===== config.mk =====
export PLATFORM = asap7
export DESIGN_NAME = argmax_output_layer
export DESIGN_NICKNAME = d
export VERILOG_FILES = /design/src/rtl/argmax_output_layer.sv
export SDC_FILE = /design/constraint.sdc
export NUM_CORES = 1
export LEC_CHECK = 0
export ABC_AREA = 1
export BUFFER_PORTS_ARGS = -buffer_cell BUFx2_ASAP7_75t_R
export CORE_ASPECT_RATIO = 0.8
export CORE_MARGIN = 1
export CORE_UTILIZATION = 65
export CORNER = WC
export DETAILED_ROUTE_END_ITERATION = 6
export PLACE_DENSITY = 0.88
export SYNTH_ARGS = -nofsm -noshare
export SYNTH_HDL_FRONTEND = slang
export SYNTH_SLANG_ARGS = --single-unit

===== constraint.sdc =====
# times in ps, capacitances in fF
create_clock -name clk -period 980 [get_ports clk]
set_input_delay 245 -clock clk [delete_from_list [all_inputs] [get_ports clk]]
set_output_delay 245 -clock clk [all_outputs]
set_load 2 [all_outputs]

===== src/rtl/argmax_output_layer.sv =====
// Sequential argmax over N_CLASS popcount scores: one comparator, one class per cycle.
// Define ARGMAX_SCORE_OUT_EN to add the registered out_score port carrying the winning value.
module argmax_output_layer #(
   parameter int unsigned N_CLASS = 10,
   parameter int unsigned IN_W    = 6,
   parameter int unsigned IDX_W   = 4,
   parameter bit          SIGNED  = 1'b0
) (
   input  logic                    clk,
   input  logic                    xrst,
   input  logic [N_CLASS*IN_W-1:0] in_scores,
   input  logic                    rcv_ack,
   output logic                    rcv_req,
   input  logic                    snd_req,
   output logic                    snd_ack,
   output logic [IDX_W-1:0]        out_idx
`ifdef ARGMAX_SCORE_OUT_EN
   ,
   output logic [IN_W-1:0]         out_score
`endif
);

   typedef enum logic [2:0] {StWait, StRcv, StCalc, StSndWait, StSnd} state_e;

   state_e           state;
   logic [IN_W-1:0]  score_buf [N_CLASS];
   logic [IDX_W-1:0] cnt;
   logic [IDX_W-1:0] best_idx;

   logic [IN_W-1:0]  cur_score;
   logic [IN_W-1:0]  best_score;
   logic             cur_valid;
   logic             cur_greater;
   logic             last_cmp;
   logic [IDX_W-1:0] next_best;

   // Mux the two operands out of the buffer; cnt past the last class (N_CLASS=1) never wins.
   always_comb begin
      cur_score  = '0;
      best_score = '0;
      cur_valid  = 1'b0;
      for (int k = 0; k < N_CLASS; k++) begin
         if (cnt == IDX_W'(k)) begin
            cur_score = score_buf[k];
            cur_valid = 1'b1;
         end
         if (best_idx == IDX_W'(k)) begin
            best_score = score_buf[k];
         end
      end
   end

   always_comb begin
      cur_greater = 1'b0;
      if (cur_valid) begin
         if (SIGNED) begin
            cur_greater = $signed(cur_score) > $signed(best_score);
         end else begin
            cur_greater = cur_score > best_score;
         end
      end
      next_best = cur_greater ? cnt : best_idx;
      last_cmp  = 32'(cnt) >= (N_CLASS - 32'd1);
   end

   always_ff @(posedge clk or negedge xrst) begin
      if (!xrst) begin
         state    <= StWait;
         cnt      <= '0;
         best_idx <= '0;
         out_idx  <= '0;
`ifdef ARGMAX_SCORE_OUT_EN
         out_score <= '0;
`endif
         for (int k = 0; k < N_CLASS; k++) begin
            score_buf[k] <= '0;
         end
      end else begin
         unique case (state)
            StWait: begin
               if (rcv_ack) begin
                  for (int k = 0; k < N_CLASS; k++) begin
                     score_buf[k] <= in_scores[k*IN_W +: IN_W];
                  end
                  state <= StRcv;
               end
            end
            StRcv: begin
               if (!rcv_ack) begin
                  best_idx <= '0;
                  cnt      <= IDX_W'(1);
                  state    <= StCalc;
               end
            end
            StCalc: begin
               best_idx <= next_best;
               cnt      <= cnt + IDX_W'(1);
               if (last_cmp) begin
                  out_idx <= next_best;
`ifdef ARGMAX_SCORE_OUT_EN
                  out_score <= cur_greater ? cur_score : best_score;
`endif
                  state   <= StSndWait;
               end
            end
            StSndWait: begin
               if (snd_req) begin
                  state <= StSnd;
               end
            end
            StSnd: begin
               if (!snd_req) begin
                  state <= StWait;
               end
            end
            default: state <= StWait;
         endcase
      end
   end

   assign rcv_req = (state == StWait);
   assign snd_ack = (state == StSnd);

endmodule


===== asap7_excerpts/config.mk =====
# Some lines of asap7/config.mk
# The design's config.mk overrides what is set with ?=.
export DONT_USE_CELLS          = *x1p*_ASAP7* *xp*_ASAP7*
export DONT_USE_CELLS          += SDF* ICG*
export MIN_ROUTING_LAYER       ?= M2
export MIN_CLK_ROUTING_LAYER   ?= M4
export MAX_ROUTING_LAYER       ?= M7

===== asap7_excerpts/tech.lef =====
# Some lines of asap7/lef/asap7_tech_1x_201209.lef
LAYER M2
  TYPE ROUTING ;
  DIRECTION HORIZONTAL ;
  WIDTH 0.018 ;
  PITCH 0.045 0.036 ;
END M2
LAYER M3
  TYPE ROUTING ;
  DIRECTION VERTICAL ;
  PITCH 0.036 ;
  WIDTH 0.018 ;
END M3
LAYER M4
  TYPE ROUTING ;
  DIRECTION HORIZONTAL ;
  PITCH 0.048 ;
  WIDTH 0.024 ;
END M4
LAYER M5
  TYPE ROUTING ;
  DIRECTION VERTICAL ;
  PITCH 0.048 ;
  WIDTH 0.024 ;
END M5
LAYER M6
  TYPE ROUTING ;
  DIRECTION HORIZONTAL ;
  PITCH 0.064 ;
  WIDTH 0.032 ;
END M6
LAYER M7
  TYPE ROUTING ;
  DIRECTION VERTICAL ;
  PITCH 0.064 ;
  WIDTH 0.032 ;
  TYPE ROUTING ;
  DIRECTION VERTICAL ;
END M7
# Some lines of asap7/lef/asap7sc7p5t_28_R_1x_220121a.lef
SITE asap7sc7p5t
  CLASS CORE ;
  SIZE 0.054 BY 0.270 ;
END asap7sc7p5t

===== asap7_excerpts/setRC.tcl =====
# Some lines of asap7/setRC.tcl
# kohm/um and fF/um, for estimates until the routed wires are extracted.
set_layer_rc -layer M2 -resistance 4.62311E-02 -capacitance 1.84542E-01
set_layer_rc -layer M3 -resistance 3.63251E-02 -capacitance 1.53955E-01
set_layer_rc -layer M4 -resistance 2.03083E-02 -capacitance 1.89434E-01
set_layer_rc -layer M5 -resistance 1.93005E-02 -capacitance 1.71593E-01
set_layer_rc -layer M6 -resistance 1.18619E-02 -capacitance 1.76146E-01
set_layer_rc -layer M7 -resistance 1.25311E-02 -capacitance 1.47030E-01
set_wire_rc -signal -resistance 3.23151E-02 -capacitance 1.73323E-01
set_wire_rc -clock -resistance 5.13971E-02 -capacitance 1.44549E-01

===== asap7_excerpts/cells.lib =====
/* Parts of the Liberty data used for synthesis and timing (excerpt, values as in the source).
   Cells: for some kinds of gate, the type with the most total area after synthesis of run 1. Some
   cells of the worst setup path after synthesis of run 1 are included. Delay tables are given for
   some arcs of that path, cut to the rows and columns near its slews and loads. Of an arc's
   conditions, only those that set its delay on the path are kept. Further tables are examples, with
   their first few index points only. Units and nominal conditions, the same in each file, are given
   once. Everything else is left out. */
/* asap7/lib/NLDM/asap7sc7p5t_AO_RVT_SS_nldm_211120.lib.gz */
library (asap7sc7p5t_AO_RVT_SS_nldm_211120) {
  delay_model : table_lookup;
  capacitive_load_unit (1,ff);
  leakage_power_unit : "1pW";
  time_unit : "1ps";
  voltage_unit : "1V";
  nom_temperature : 100;
  nom_voltage : 0.63;
  operating_conditions (PVT_0P63V_100C) {
    process : 1;
    temperature : 100;
    voltage : 0.63;
  }
  cell (AO21x1_ASAP7_75t_R) {
    area : 0.08748;
    leakage_power () {
      value : 1595.57;
    }
    pin (Y) {
      direction : output;
      function : "(A1 * A2) + (B)";
    }
    pin (A1) {
      direction : input;
      capacitance : 0.514506;
    }
    pin (A2) {
      direction : input;
      capacitance : 0.528252;
    }
    pin (B) {
      direction : input;
      capacitance : 0.529141;
    }
  }
}
/* asap7/lib/NLDM/asap7sc7p5t_INVBUF_RVT_SS_nldm_220122.lib.gz */
library (asap7sc7p5t_INVBUF_RVT_SS_nldm_211120) {
  lu_table_template (delay_template_7x7_x1) {
    variable_1 : input_net_transition;
    variable_2 : total_output_net_capacitance;
  }
  cell (BUFx12f_ASAP7_75t_R) {
    area : 0.26244;
    pin (Y) {
      direction : output;
      function : "A";
      timing () {
        related_pin : "A";
        timing_sense : positive_unate;
        timing_type : combinational;
        cell_fall (delay_template_7x7_x1) {
          index_1 ("40, 80");
          index_2 ("11.52, 23.04");
          values ( \
            "39.4659, 45.3064", \
            "49.6192, 55.7432" \
          );
        }
      }
    }
    pin (A) {
      direction : input;
      capacitance : 2.17579;
    }
  }
}
/* asap7/lib/NLDM/asap7sc7p5t_OA_RVT_SS_nldm_211120.lib.gz */
library (asap7sc7p5t_OA_RVT_SS_nldm_211120) {
  lu_table_template (delay_template_7x7_x1) {
    variable_1 : input_net_transition;
    variable_2 : total_output_net_capacitance;
  }
  cell (OAI21x1_ASAP7_75t_R) {
    area : 0.11664;
    pin (Y) {
      direction : output;
      function : "(!A1 * !A2) + (!B)";
      timing () {
        related_pin : "A2";
        timing_sense : negative_unate;
        timing_type : combinational;
        cell_rise (delay_template_7x7_x1) {
          index_1 ("20, 40, 80");
          index_2 ("0.72, 1.44");
          values ( \
            "18.913, 23.5581", \
            "23.016, 28.2691", \
            "28.5238, 35.1494" \
          );
        }
      }
    }
    pin (A1) {
      direction : input;
      capacitance : 1.02824;
    }
    pin (A2) {
      direction : input;
      capacitance : 0.874367;
    }
    pin (B) {
      direction : input;
      capacitance : 1.16756;
    }
  }
}
/* asap7/lib/NLDM/asap7sc7p5t_SEQ_RVT_SS_nldm_220123.lib */
library (asap7sc7p5t_SEQ_RVT_SS_nldm_220123) {
  power_lut_template (passive_power_template_7x1) {
    variable_1 : input_transition_time;
  }
  cell (DFFASRHQNx1_ASAP7_75t_R) {
    area : 0.37908;
    leakage_power () {
      value : 4004.39;
    }
    pin (QN) {
      direction : output;
      function : "IQN";
    }
    pin (CLK) {
      direction : input;
      capacitance : 0.433982;
      internal_power () {
        when : "(!D * !RESETN * !SETN * !QN)";
        rise_power (passive_power_template_7x1) {
          index_1 ("5, 10, 20");
          values ( \
            "0.212268, 0.210696, 0.208206" \
          );
        }
      }
    }
    pin (D) {
      direction : input;
      capacitance : 0.527811;
    }
    pin (RESETN) {
      direction : input;
      capacitance : 0.704025;
    }
    pin (SETN) {
      direction : input;
      capacitance : 1.02641;
    }
    ff (IQN,IQNN) {
      clear : "!SETN";
      clocked_on : "CLK";
      next_state : "!D";
      preset : "!RESETN";
    }
  }
}
/* asap7/lib/NLDM/asap7sc7p5t_SIMPLE_RVT_SS_nldm_211120.lib.gz */
library (asap7sc7p5t_SIMPLE_RVT_SS_nldm_211120) {
  lu_table_template (delay_template_7x7_x1) {
    variable_1 : input_net_transition;
    variable_2 : total_output_net_capacitance;
  }
  cell (AND3x1_ASAP7_75t_R) {
    area : 0.08748;
    leakage_power () {
      value : 1507.8;
    }
    pin (Y) {
      direction : output;
      function : "(A * B * C)";
    }
    pin (A) {
      direction : input;
      capacitance : 0.548668;
    }
    pin (B) {
      direction : input;
      capacitance : 0.511133;
    }
    pin (C) {
      direction : input;
      capacitance : 0.510343;
    }
  }
  cell (NAND2x1_ASAP7_75t_R) {
    area : 0.08748;
    pin (Y) {
      direction : output;
      function : "(!A) + (!B)";
      timing () {
        related_pin : "B";
        timing_sense : negative_unate;
        timing_type : combinational;
        cell_fall (delay_template_7x7_x1) {
          index_1 ("10, 20, 40");
          index_2 ("1.44, 2.88, 5.76");
          values ( \
            "13.9157, 20.2713, 32.9274", \
            "17.3212, 23.6727, 36.3268", \
            "22.6604, 30.5918, 43.5317" \
          );
        }
      }
    }
    pin (A) {
      direction : input;
      capacitance : 0.924899;
    }
    pin (B) {
      direction : input;
      capacitance : 0.924444;
    }
  }
  cell (NAND3x1_ASAP7_75t_R) {
    area : 0.16038;
    leakage_power () {
      value : 1108.92;
    }
    pin (Y) {
      direction : output;
      function : "(!A) + (!B) + (!C)";
    }
    pin (A) {
      direction : input;
      capacitance : 1.2053;
    }
    pin (B) {
      direction : input;
      capacitance : 1.17111;
    }
    pin (C) {
      direction : input;
      capacitance : 1.11928;
    }
  }
  cell (NOR2x1_ASAP7_75t_R) {
    area : 0.08748;
    leakage_power () {
      value : 1352.53;
    }
    pin (Y) {
      direction : output;
      function : "(!A * !B)";
      timing () {
        related_pin : "B";
        timing_sense : negative_unate;
        timing_type : combinational;
        cell_fall (delay_template_7x7_x1) {
          index_1 ("80, 160, 320");
          index_2 ("1.44, 2.88");
          values ( \
            "35.2207, 46.3748", \
            "48.4326, 64.1508", \
            "67.3051, 89.0294" \
          );
        }
      }
    }
    pin (A) {
      direction : input;
      capacitance : 0.940205;
    }
    pin (B) {
      direction : input;
      capacitance : 0.955654;
    }
  }
  cell (XNOR2x2_ASAP7_75t_R) {
    area : 0.16038;
    pin (Y) {
      direction : output;
      function : "(A * B) + (!A * !B)";
      timing () {
        related_pin : "B";
        timing_sense : negative_unate;
        timing_type : combinational;
        when : "!A";
        cell_rise (delay_template_7x7_x1) {
          index_1 ("20, 40, 80");
          index_2 ("1.44, 2.88");
          values ( \
            "46.7809, 52.0103", \
            "52.4053, 57.6436", \
            "60.2124, 65.4359" \
          );
        }
      }
    }
    pin (A) {
      direction : input;
      capacitance : 0.902191;
    }
    pin (B) {
      direction : input;
      capacitance : 0.858791;
    }
  }
}

Cells and area after synthesis of run 1, for the excerpt's cell types
cells by type
  cell                           number  total area (µm²)
  DFFASRHQNx1                    75      28.431
  NAND3x1                        54      8.661
  NAND2x1                        82      7.173
  NOR2x1                         80      6.998
  AO21x1                         63      5.511
  AND3x1                         60      5.249
  OAI21x1                        24      2.799
  BUFx12f                        5       1.312
  XNOR2x2                        2       0.321
  types not in the excerpt (26)  246     23.736
  all cells                      691     90.192

Worst setup path after synthesis of run 1, arc by arc
OpenSTA, ideal clock, no wires.

launch
  kind = register to register
  clock arrival at the launching flip-flop = 0.0 ps

arc by arc
  cell         pins       transitions   input transition (ps)  load capacitance (fF)  arc delay (ps)  arrival at the output (ps)
  DFFASRHQNx1  CLK -> QN  rise -> fall  0.0                    2.17                   95.1            95.1
  BUFx12f      A -> Y     fall -> fall  52.6                   12.17                  43.0            138.1
  NAND2x1      A -> Y     fall -> rise  19.8                   6.52                   57.9            196.0
  NOR2x1       B -> Y     rise -> fall  102.9                  2.26                   46.1            242.2
  NAND2x1      B -> Y     fall -> rise  47.2                   1.17                   28.6            270.8
  OAI21x1      B -> Y     rise -> fall  31.8                   0.94                   20.4            291.2
  NOR2x1       A -> Y     fall -> rise  22.5                   0.92                   20.3            311.5
  NAND2x1      B -> Y     rise -> fall  23.0                   2.11                   21.2            332.7
  XNOR2x2      B -> Y     fall -> rise  26.3                   1.93                   50.3            383.0
  NOR2x2       B -> Y     rise -> fall  23.3                   3.17                   21.2            404.3
  NAND3x2      C -> Y     fall -> rise  29.1                   5.25                   42.3            446.5
  OAI21x1      B -> Y     rise -> fall  58.5                   3.82                   42.5            489.0
  NOR2x1       B -> Y     fall -> rise  51.4                   0.91                   23.8            512.8
  NOR2x1       A -> Y     rise -> fall  30.7                   1.74                   26.5            539.3
  OAI21x1      A2 -> Y    fall -> rise  28.6                   0.53                   19.4            558.7

at the end point
  arrival = 558.7 ps
  required time = 940.6 ps
  setup slack = 382.0 ps

==> metrics, run 1 <==
Req. time, crit path=1044 ps; main flop type after synthesis=DFFASRHQNx1; total grt overflow=0; CP Data Arrival Time=809 ps; Worst-Skew Late Latency=99 ps; area grow syn2layout=9.68%; Max clock buf depth=2; XOR/XNOR share of the synthesized area=0.0108; Static Leak=930 nW; antenna-violating nets left=0; # rows=38; critical-path cell list=NAND2x1, NOR2x1, NAND2x1, OAI21x1, NOR2x1, NAND2x1, XNOR2x2, NOR2x2, NAND3x2, OAI21x1, NOR2x1, NOR2x1, OAI21x1; vias=6588; synthesized area per cell=0.131 µm²; slowest stage delay, CP=177 ps; clk_skew=6.14 ps; final WL=1960 µm; largest net degree at the start of global routing=55; clk sinks=75; DIE HEIGHT=12.5 µm; Area contributors post-synth=DFFASRHQNx1, NAND3x1, NAND2x1, NOR2x1, AO21x1; Initial DRC Count=158; sequential fraction of the synthesis area=0.315; Yosys warning count=1; H-tree levels=3; M3 Resource Use GR=0.261; final worst path period share=0.761; status=finished clean; worst hold path type=reg2reg; TritonCTS Buffers=9; Adder-Cell Fraction of Synth Area=0; routed vias/inst=7.34; Chip Width=15.2 µm; Post-CTS Hold Fix Bufs=0; Critical Path End Type=flip-flop; Worst Setup Start Kind=flip-flop; mapped cell area=90.2 µm²; number of post-CTS setup repair buffers=0; number of port buffers=69; M2 Usage GRT=0.303; async set-or-reset flop fraction in the synthesized netlist=1.00; slew margin rel.=0.281; proportion of layout cells with a drive suffix above 1=0.196; Detailed Routing Iterations Pass 1=6; dpl ws=252 ps; MaxCap Viol Count=0; global routing usage on M4=0.0478; cell with the most instances after synthesis=INVx1; post_cts resized=0; number of global-route vias before repair=6222; largest area contributor in the netlist=DFFASRHQNx1; Reg2Reg Setup Slack=235 ps; DIE AREA=190 µm²; Initial Util=0.670; GP Congestion=0.630; Root Driver=BUFx4; Tightest Pin Transition=230 ps; VDD IR max=1.93 mV; CTS tree=built; final worst slack=235 ps; CP Max Fanout=8; I/O pin count=70; post-detail-place hpwl=1550 µm; largest family of logic cells by synthesized area=simple AND/OR/NAND/NOR gates; number of synthesized register bits=75; synth unique cells=35; fin nets=881; Synth Instances=691; RSZ-0062 raised after global routing=no; Final setup viols=0; CP max stage cell=DFFASRHQNx1; DRC violations left=0; Final Core Density=0.735; busiest layer in global routing=M2; setup TNS=0 ps; Commonest cells post-synth=INVx1, NAND2x1, NOR2x1; drt wl/cell=2.18 µm; Compound-Gate Fraction of Synth Area=0.160; power per cell area=5970 nW/µm²; n_diodes=0; CP top delay family=simple AND/OR/NAND/NOR gates; CP bufs+invs=0; Reg clk slew, reported paths=39 ps; Max Slew Vio Count=0; minimum clock period=745 ps; most used cell, CP=NOR2x1; final hold vios=0; FILL cells=648; Crit Path Class=reg2reg; Overall Global Routing Usage=0.131; first-pass GRT wire length=3090 µm; Core Box Area=135 µm²; simple logic cell fraction of the synthesized area=0.419; fmax=1.34 GHz; top-area cell type share of the netlist area=0.315
[power by group]
part	internal (mW)	total [mW]	switching [mW]
logic	0.145	0.392	0.247
clock network	0.0186	0.0463	0.0277
registers	0.114	0.152	0.0381
total	0.277	0.591	0.312
[through the flow]
stage                     cells  total power [mW]  hold WS, ps  instance area [µm²]
after CTS                   898             0.587          108                 98.9
after global routing        898             0.611          113                 98.9
after floorplan             765             0.511          104                 93.4
final                       898             0.591          108                 98.9
after detailed placement    882             0.541          108                 97.2
after global placement      882             0.532          107                 97.2
[path summary, 6_finish.rpt]
| check | cells after the start | endpoint | start |
|---|---|---|---|
| worst max-delay path | 13 | out_idx[0]$_DFFE_PN0P_ | cnt[1]$_DFFE_PN0P_ |
| worst min-delay path | 3 | out_idx[0]$_DFFE_PN0P_ | out_idx[0]$_DFFE_PN0P_ |
| worst max register to register | 13 | out_idx[0]$_DFFE_PN0P_ | cnt[1]$_DFFE_PN0P_ |
| worst min register to register | 3 | out_idx[0]$_DFFE_PN0P_ | out_idx[0]$_DFFE_PN0P_ |
| max in group asynchronous | 2 | score_buf[35]$_DFFE_PN0P_ | xrst |
| min in group asynchronous | 1 | score_buf[24]$_DFFE_PN0P_ | xrst |
[cells in the final DEF (no fill, tap or decap), types with 3 or more instances in the layout]
| cell | netlist | final |
|---|---|---|
| INVx2 | 3 | 3 |
| BUFx4 | 0 | 9 |
| AND3x1 | 60 | 60 |
| NAND3x1 | 54 | 54 |
| NAND2x2 | 14 | 14 |
| OR3x1 | 3 | 3 |
| INVx1 | 84 | 84 |
| OAI22x1 | 8 | 8 |
| AOI22x1 | 7 | 7 |
| AND2x2 | 12 | 12 |
| DFFASRHQNx1 | 75 | 75 |
| INVx4 | 0 | 3 |
| BUFx2 | 20 | 71 |
| NAND2x1 | 82 | 82 |
| OAI21x1 | 24 | 24 |
| OA21x2 | 11 | 11 |
| AOI21x1 | 18 | 18 |
| INVx3 | 5 | 5 |
| XOR2x2 | 3 | 3 |
| TIEHIx1 | 1 | 75 |
| AO21x1 | 63 | 63 |
| NOR3x1 | 23 | 23 |
| NOR2x1 | 80 | 80 |
| NOR2x2 | 14 | 14 |
[layer usage]
metal,share of wire,routed length [µm]
M7,0,0
M6,0,0
M5,0.030,58
M4,0.15,288
M3,0.48,937
M2,0.34,670
[worst min-delay path: cells and delay by family, from the launching register on]
family / cells / cell delay, ps
AOI/OAI and AO/OA: 1 / 14
buffers and inverters: 1 / 18
DFF: 1 / 82
and+or+nand+nor: 1 / 22
[cell families (layout without fill, tap and decap cells)]
kind of cell           after synthesis  in the layout
AND/OR/NAND/NOR                    345            345
AO/OA/AOI/OAI                      136            136
buffers and inverters              128            185
flip-flops                          75             75
XOR/XNOR                             6              6
other                                1             75
[registers in the layout, indices dropped and copies added (netlist names)]
signal and flops:
cnt 4, score_buf 60, best_idx 4, out_idx 4, state 3
[cell type report]
type	count	area, µm²	area share
Multi-Input combinational cell	487	53.2	0.538
Sequential cell	75	28.4	0.287
Timing Repair Buffer	74	5.47	0.0553
Inverter	95	4.61	0.0466
Tie cell	75	3.28	0.0332
Tap cell	76	2.22	0.0224
Clock buffer	10	1.09	0.0111
Clock inverter	6	0.598	0.00604
No activity file was read; power rests on OpenSTA's default activity.
==> run 2: changes to the inputs <==
--- a/config.mk
+++ b/config.mk
@@ -5,14 +5,14 @@
 export SDC_FILE = /design/constraint.sdc
 export NUM_CORES = 1
 export LEC_CHECK = 0
-export ABC_AREA = 1
+export ABC_AREA = 0
 export BUFFER_PORTS_ARGS = -buffer_cell BUFx2_ASAP7_75t_R
 export CORE_ASPECT_RATIO = 0.8
 export CORE_MARGIN = 1
-export CORE_UTILIZATION = 65
+export CORE_UTILIZATION = 53
 export CORNER = WC
 export DETAILED_ROUTE_END_ITERATION = 6
-export PLACE_DENSITY = 0.88
+export PLACE_DENSITY = 0.78
 export SYNTH_ARGS = -nofsm -noshare
 export SYNTH_HDL_FRONTEND = slang
 export SYNTH_SLANG_ARGS = --single-unit
==> constraint.sdc (replaced) <==
# times in ps, capacitances in fF
create_clock -name clk -period 660 [get_ports clk]
set_input_delay 165 -clock clk [delete_from_list [all_inputs] [get_ports clk]]
set_output_delay 165 -clock clk [all_outputs]
set_load 2 [all_outputs]
==> run 2 against run 1 <==
Flip-flop and latch count unchanged. Power up 26%. Clock power up 53%. Clock skew up 1.3 ps. Area after synthesis down 23%. Fmax up 15%. Combinational power up 11%. Routed wire length down 19%.
==> metrics, run 2 <==
largest register by flop count=score_buf; RSZ-0062 raised after global routing=no; M3 routed WL=747 µm; slowest stage delay, CP=107 ps; CP Max Fanout=26; Top Layer Used=M6; Yosys warning count=1; status=finished clean; final WL=1590 µm; fmax=1.54 GHz; TritonCTS Buffers=9; proportion of layout cells with a drive suffix above 1=0.264; H-tree levels=3; async set-or-reset flop fraction in the synthesized netlist=1.00; Crit Path Class=reg2reg; n_diodes=0; Detailed Routing Iterations Pass 1=4; # rows=37; mapped cell area=69.4 µm²; Worst Setup Start Kind=flip-flop; CP max stage cell=DFFASRHQNx1; Critical Path End Type=flip-flop; first-pass GRT wire length=2510 µm; critical-path cell list=BUFx6f, AND2x2, AO21x1, OR3x1, OA211x2, AO222x2, AO211x2, OA211x2, BUFx2, AND3x1, AOI211x1; post-detail-place hpwl=1180 µm; Tightest Pin Transition=191 ps; critical path startpoint=cnt[0]$_DFFE_PN0P_; GP Congestion=0.657; Post-CTS Hold Fix Bufs=0; DIE HEIGHT=12.2 µm; vias=5525; commonest non-fill, non-tap cell in the layout=AO21x1; top-area cell type share of the netlist area=0.410; synth unique cells=36; Initial DRC Count=204; sequential fraction of the synthesis area=0.410; MaxCap Viol Count=0; largest net degree at the start of global routing=46; main flop type after synthesis=DFFASRHQNx1; DIE AREA=181 µm²; FILL cells=710; most used cell, CP=OA211x2; Final Non-Filler Cells=744; I/O pin count=70; cell with the most instances after synthesis=AO21x1; final worst path period share=0.983; Final Core Density=0.647; clk_skew=7.43 ps; Final setup viols=0; routed vias/inst=7.43; number of synthesized register bits=75; Core Box Area=127 µm²; CP Data Arrival Time=714 ps; Area contributors post-synth=DFFASRHQNx1, AO21x1, NOR2x1, NAND2x1, OR3x1; DRC violations left=0; Overall Global Routing Usage=0.111; VDD IR max=2.79 mV; Synth Instances=515; largest area contributor in the netlist=DFFASRHQNx1; area grow syn2layout=18.7%; setup TNS=0 ps; clk sinks=75; worst hold path type=in2async; Initial Util=0.545; power per cell area=9020 nW/µm²; number of port buffers=69; Max Slew Vio Count=0; most frequent cells in the layout=AO21x1, BUFx2, DFFASRHQNx1, TIEHIx1, NOR2x1; final hold vios=0; antenna-violating nets left=0; drt wl/cell=2.13 µm; fin nets=729; number of global-route vias before repair=5032; placed cells=721; Static Leak=766 nW; CTS tree=built; Commonest cells post-synth=AO21x1, DFFASRHQNx1, NOR2x1; minimum clock period=649 ps; Reg clk slew, reported paths=42 ps; Worst-Skew Late Latency=99 ps; synthesized area per cell=0.135 µm²; Req. time, crit path=725 ps; Reg-to-Reg Start=cnt[0]$_DFFE_PN0P_; total grt overflow=0; Chip Width=14.8 µm; slew margin rel.=0.403; routed wl M4=215 µm; Max clock buf depth=2; max reg flops=60; Root Driver=BUFx4; Routed M2 length=557 µm
run 2: cell types whose count changed in the layout (fill, tap and decap cells not counted), sizes merged, moves of 11 or more:
cell | before | now
AND3 | 60 | 21
AO21 | 63 | 89
OR3 | 3 | 22
INV | 101 | 44
NAND2 | 96 | 35
OR4 | 0 | 11
NOR3 | 23 | 3
BUF | 84 | 108
NOR2 | 94 | 73
NAND3 | 56 | 2
OAI21 | 24 | 7
OA211 | 0 | 11
run 2: worst max-delay path: cells and delay by family (launching register included):
family | cells | cell delay, ps
AND/OR/NAND/NOR | 3 | 123
AO/OA/AOI/OAI | 6 | 280
buffers and inverters | 2 | 96
flip-flops | 1 | 107
run 2: final cells by class:
type,count,area (µm²),share of cell area
inverter,41,1.87,0.0227
tap,74,2.16,0.0262
multi-input combinational,364,36.3,0.440
tie,75,3.28,0.0398
clock buffer,9,0.919,0.0112
clock inverter,7,1.59,0.0193
sequential,75,28.4,0.345
timing repair buffer,99,7.87,0.0956
run 2: per-stage QoR:
stage / setup WS [ps] / instance area [µm²] / total power [mW] / hold slack (ps)
2_1_floorplan: 21.7 / 72.6 / 0.603 / 80.9
3_3_place_gp: 24.2 / 79.2 / 0.655 / 85.5
3_5_place_dp: 13.2 / 79.2 / 0.661 / 86.2
4_1_cts: 6.57 / 81.8 / 0.732 / 83.6
5_1_grt: 1.62 / 82.4 / 0.767 / 78.6
6_report: 11.3 / 82.4 / 0.743 / 82.3
run 2: power breakdown:
part	internal (mW)	total, mW	switching, mW	leakage, nW
clock	0.0256	0.0708	0.0451	28.7
sequential	0.176	0.235	0.0592	172
combinational	0.217	0.437	0.220	565
total	0.418	0.743	0.324	766
run 2: final timing paths:
check | slack [ps] | cells past startpoint | to
worst min register to register | 84 | 1 | out_idx[3]$_DFFE_PN0P_
min in group clk | 84 | 1 | out_idx[3]$_DFFE_PN0P_
max in group asynchronous | 414 | 2 | score_buf[46]$_DFFE_PN0P_
worst max register to register | 11 | 11 | out_idx[1]$_DFFE_PN0P_
worst min-delay path | 82 | 1 | state[0]$_DFFE_PN0P_
worst max-delay path | 11 | 11 | out_idx[1]$_DFFE_PN0P_
run 2: routing by layer:
metal,GRT usage,vias to the layer above
M6,0,0
M3,0.213,484
M7,0,-
M5,0.0295,4
M4,0.0366,68
M1,-,2033
M2,0.267,2936
run 2: what timing repair did:
item                                    CTS  global route
endpoints found under the setup margin    0             3
gates resized for setup                   0             2
setup buffers                             0             7
run 2: cells by family (layout without fill, tap and decap cells):
group,after synthesis,after routing,synth area share
and+or+nand+nor,194,194,0.253
AOI/OAI and AO/OA,169,169,0.267
DFF,75,75,0.410
buffers and inverters,75,156,0.0668
other,1,75,0.000631
xor gates and xnor gates,1,1,0.00231
==> run 3: changes to the inputs <==
--- a/config.mk
+++ b/config.mk
@@ -12,7 +12,7 @@
 export CORE_UTILIZATION = 53
 export CORNER = WC
 export DETAILED_ROUTE_END_ITERATION = 6
-export PLACE_DENSITY = 0.78
+export PLACE_DENSITY = 0.81
 export SYNTH_ARGS = -nofsm -noshare
 export SYNTH_HDL_FRONTEND = slang
 export SYNTH_SLANG_ARGS = --single-unit
==> run 3 against run 2 <==
Final cell count shrank 0.94%. Clock power decreased by 12%. Hold slack better by 3.1 ps. Count of clock-buffer cells in the layout increased by 4. Combinational power shrank 3%. Setup slack worse by 0.16 ps. Global-route usage increased by 0.077 points. Via count down 2.0%. Highest routed layer is now M5. Fmax is essentially flat. Core utilization down 1.2 points.
==> metrics, run 3 (synthesis gave the netlist of run 2 again) <==
FF-to-FF path depth=9; post-detail-place hpwl=1240 µm; CP Data Arrival Time=709 ps; Reg clk slew, reported paths=35 ps; H-tree levels=3; VDD IR max=2.85 mV; Critical Path End Type=flip-flop; Chip Width=14.8 µm; commonest non-fill, non-tap cell in the layout=AO21x1; status=finished clean; slew margin rel.=0.374; Detailed Routing Iterations Pass 1=4; number of post-CTS setup repair buffers=0; largest register by flop count=score_buf; max reg flops=60; Max clock buf depth=2; Core Box Area=127 µm²; CP Max Fanout=8; power per cell area=8980 nW/µm²; Root Driver=BUFx4; I/O pin count=70; clk sinks=75; DIE AREA=181 µm²; DIE HEIGHT=12.2 µm; number of global-route vias before repair=5102; hold depth=1; final worst path period share=0.983; proportion of layout cells with a drive suffix above 1=0.255; GP Congestion=0.661; Overall Global Routing Usage=0.111; Final setup viols=0; total grt overflow=0; routed vias/inst=7.35; worst hold path type=reg2reg; Static Leak=747 nW; most frequent cells in the layout=AO21x1, BUFx2, DFFASRHQNx1, TIEHIx1, NOR2x1; area grow syn2layout=16.5%; final worst slack=11.2 ps; Crit Path Class=reg2reg; final WL=1600 µm; first-pass GRT wire length=2530 µm; drt wl/cell=2.17 µm; Max Slew Vio Count=0; Initial DRC Count=187; minimum clock period=649 ps; dpl ws=19.9 ps; FILL cells=718; # rows=37; clk_skew=7.36 ps; Worst Setup Start Kind=flip-flop; antenna-violating nets left=0; final hold vios=0; MaxCap Viol Count=0; DRC violations left=0; Worst-Skew Late Latency=95 ps; fin nets=723; TritonCTS Buffers=9; RSZ-0062 raised after global routing=no; total power=0.726 mW; setup TNS=0 ps; vias=5415; Post-CTS Hold Fix Bufs=0; CTS tree=built; number of port buffers=69; Tightest Pin Transition=200 ps; post_cts resized=0; largest net degree at the start of global routing=45; n_diodes=0; Req. time, crit path=720 ps; fmax=1.54 GHz; Initial Util=0.545
## run 3: cell count changes in the layout (fill, tap and decap cells not counted), moves of 2 or more
cell          delta
BUFx2            -3
BUFx6f           -2
CKINVDCx5p33     -3
INVx3            +2
## run 3: layer usage
layer | up-vias | track usage | routed length [µm]
M7 | - | 0 | 0
M6 | 0 | 0 | 0
M5 | 0 | 0.0352 | 58
M4 | 64 | 0.0451 | 240
M3 | 494 | 0.208 | 751
M2 | 2837 | 0.263 | 550
M1 | 2020 | - | -
## run 3: per-stage QoR
step / utilization / hold WS, ps / std cells / instance area, µm²
floorplan: - / 80.9 / 589 / 72.6
finish: 0.635 / 85.4 / 737 / 80.8
detailed placement: 0.623 / 87.0 / 722 / 79.3
global placement: 0.623 / 85.5 / 722 / 79.3
global route: 0.635 / 87.1 / 737 / 80.8
CTS: 0.635 / 86.7 / 737 / 80.8
## run 3: final cells by class
type	count	area (µm²)	share of cell area
Timing Repair Buffer	93	7.35	0.0910
Sequential cell	75	28.4	0.352
Clock buffer	13	1.31	0.0162
Multi-Input combinational cell	364	36.3	0.449
Tie cell	75	3.28	0.0406
Clock inverter	2	0.146	0.00180
Tap cell	74	2.16	0.0267
Inverter	41	1.85	0.0229
## run 3: worst max-delay path: stages (launching register included)
cell         delay, ps
DFFASRHQNx1        121
INVx1               53
AND3x2              55
AO221x1             51
OR4x1               78
AO222x2             71
AO211x2             37
OA211x2             66
OR2x2               58
OAI22x1             23
## run 3: power by group
part           total [mW]  internal, mW  leakage (nW)  switching, mW
Combinational       0.426         0.209           552          0.216
Clock              0.0621        0.0275          23.1         0.0346
Sequential          0.238         0.176           172         0.0612
Total               0.726         0.413           747          0.312
## run 3: worst paths after layout
path                       slack (ps)                    start                        end
setup / recovery                   11  best_idx[3]$_DFFE_PN0P_    best_idx[2]$_DFFE_PN0P_
hold / removal                     85   out_idx[3]$_DFFE_PN0P_     out_idx[3]$_DFFE_PN0P_
setup reg to reg                   11  best_idx[3]$_DFFE_PN0P_    best_idx[2]$_DFFE_PN0P_
hold reg to reg                    85   out_idx[3]$_DFFE_PN0P_     out_idx[3]$_DFFE_PN0P_
max in group asynchronous         420                     xrst  score_buf[20]$_DFFE_PN0P_
min in group asynchronous         100                     xrst       state[2]$_DFFE_PN0P_
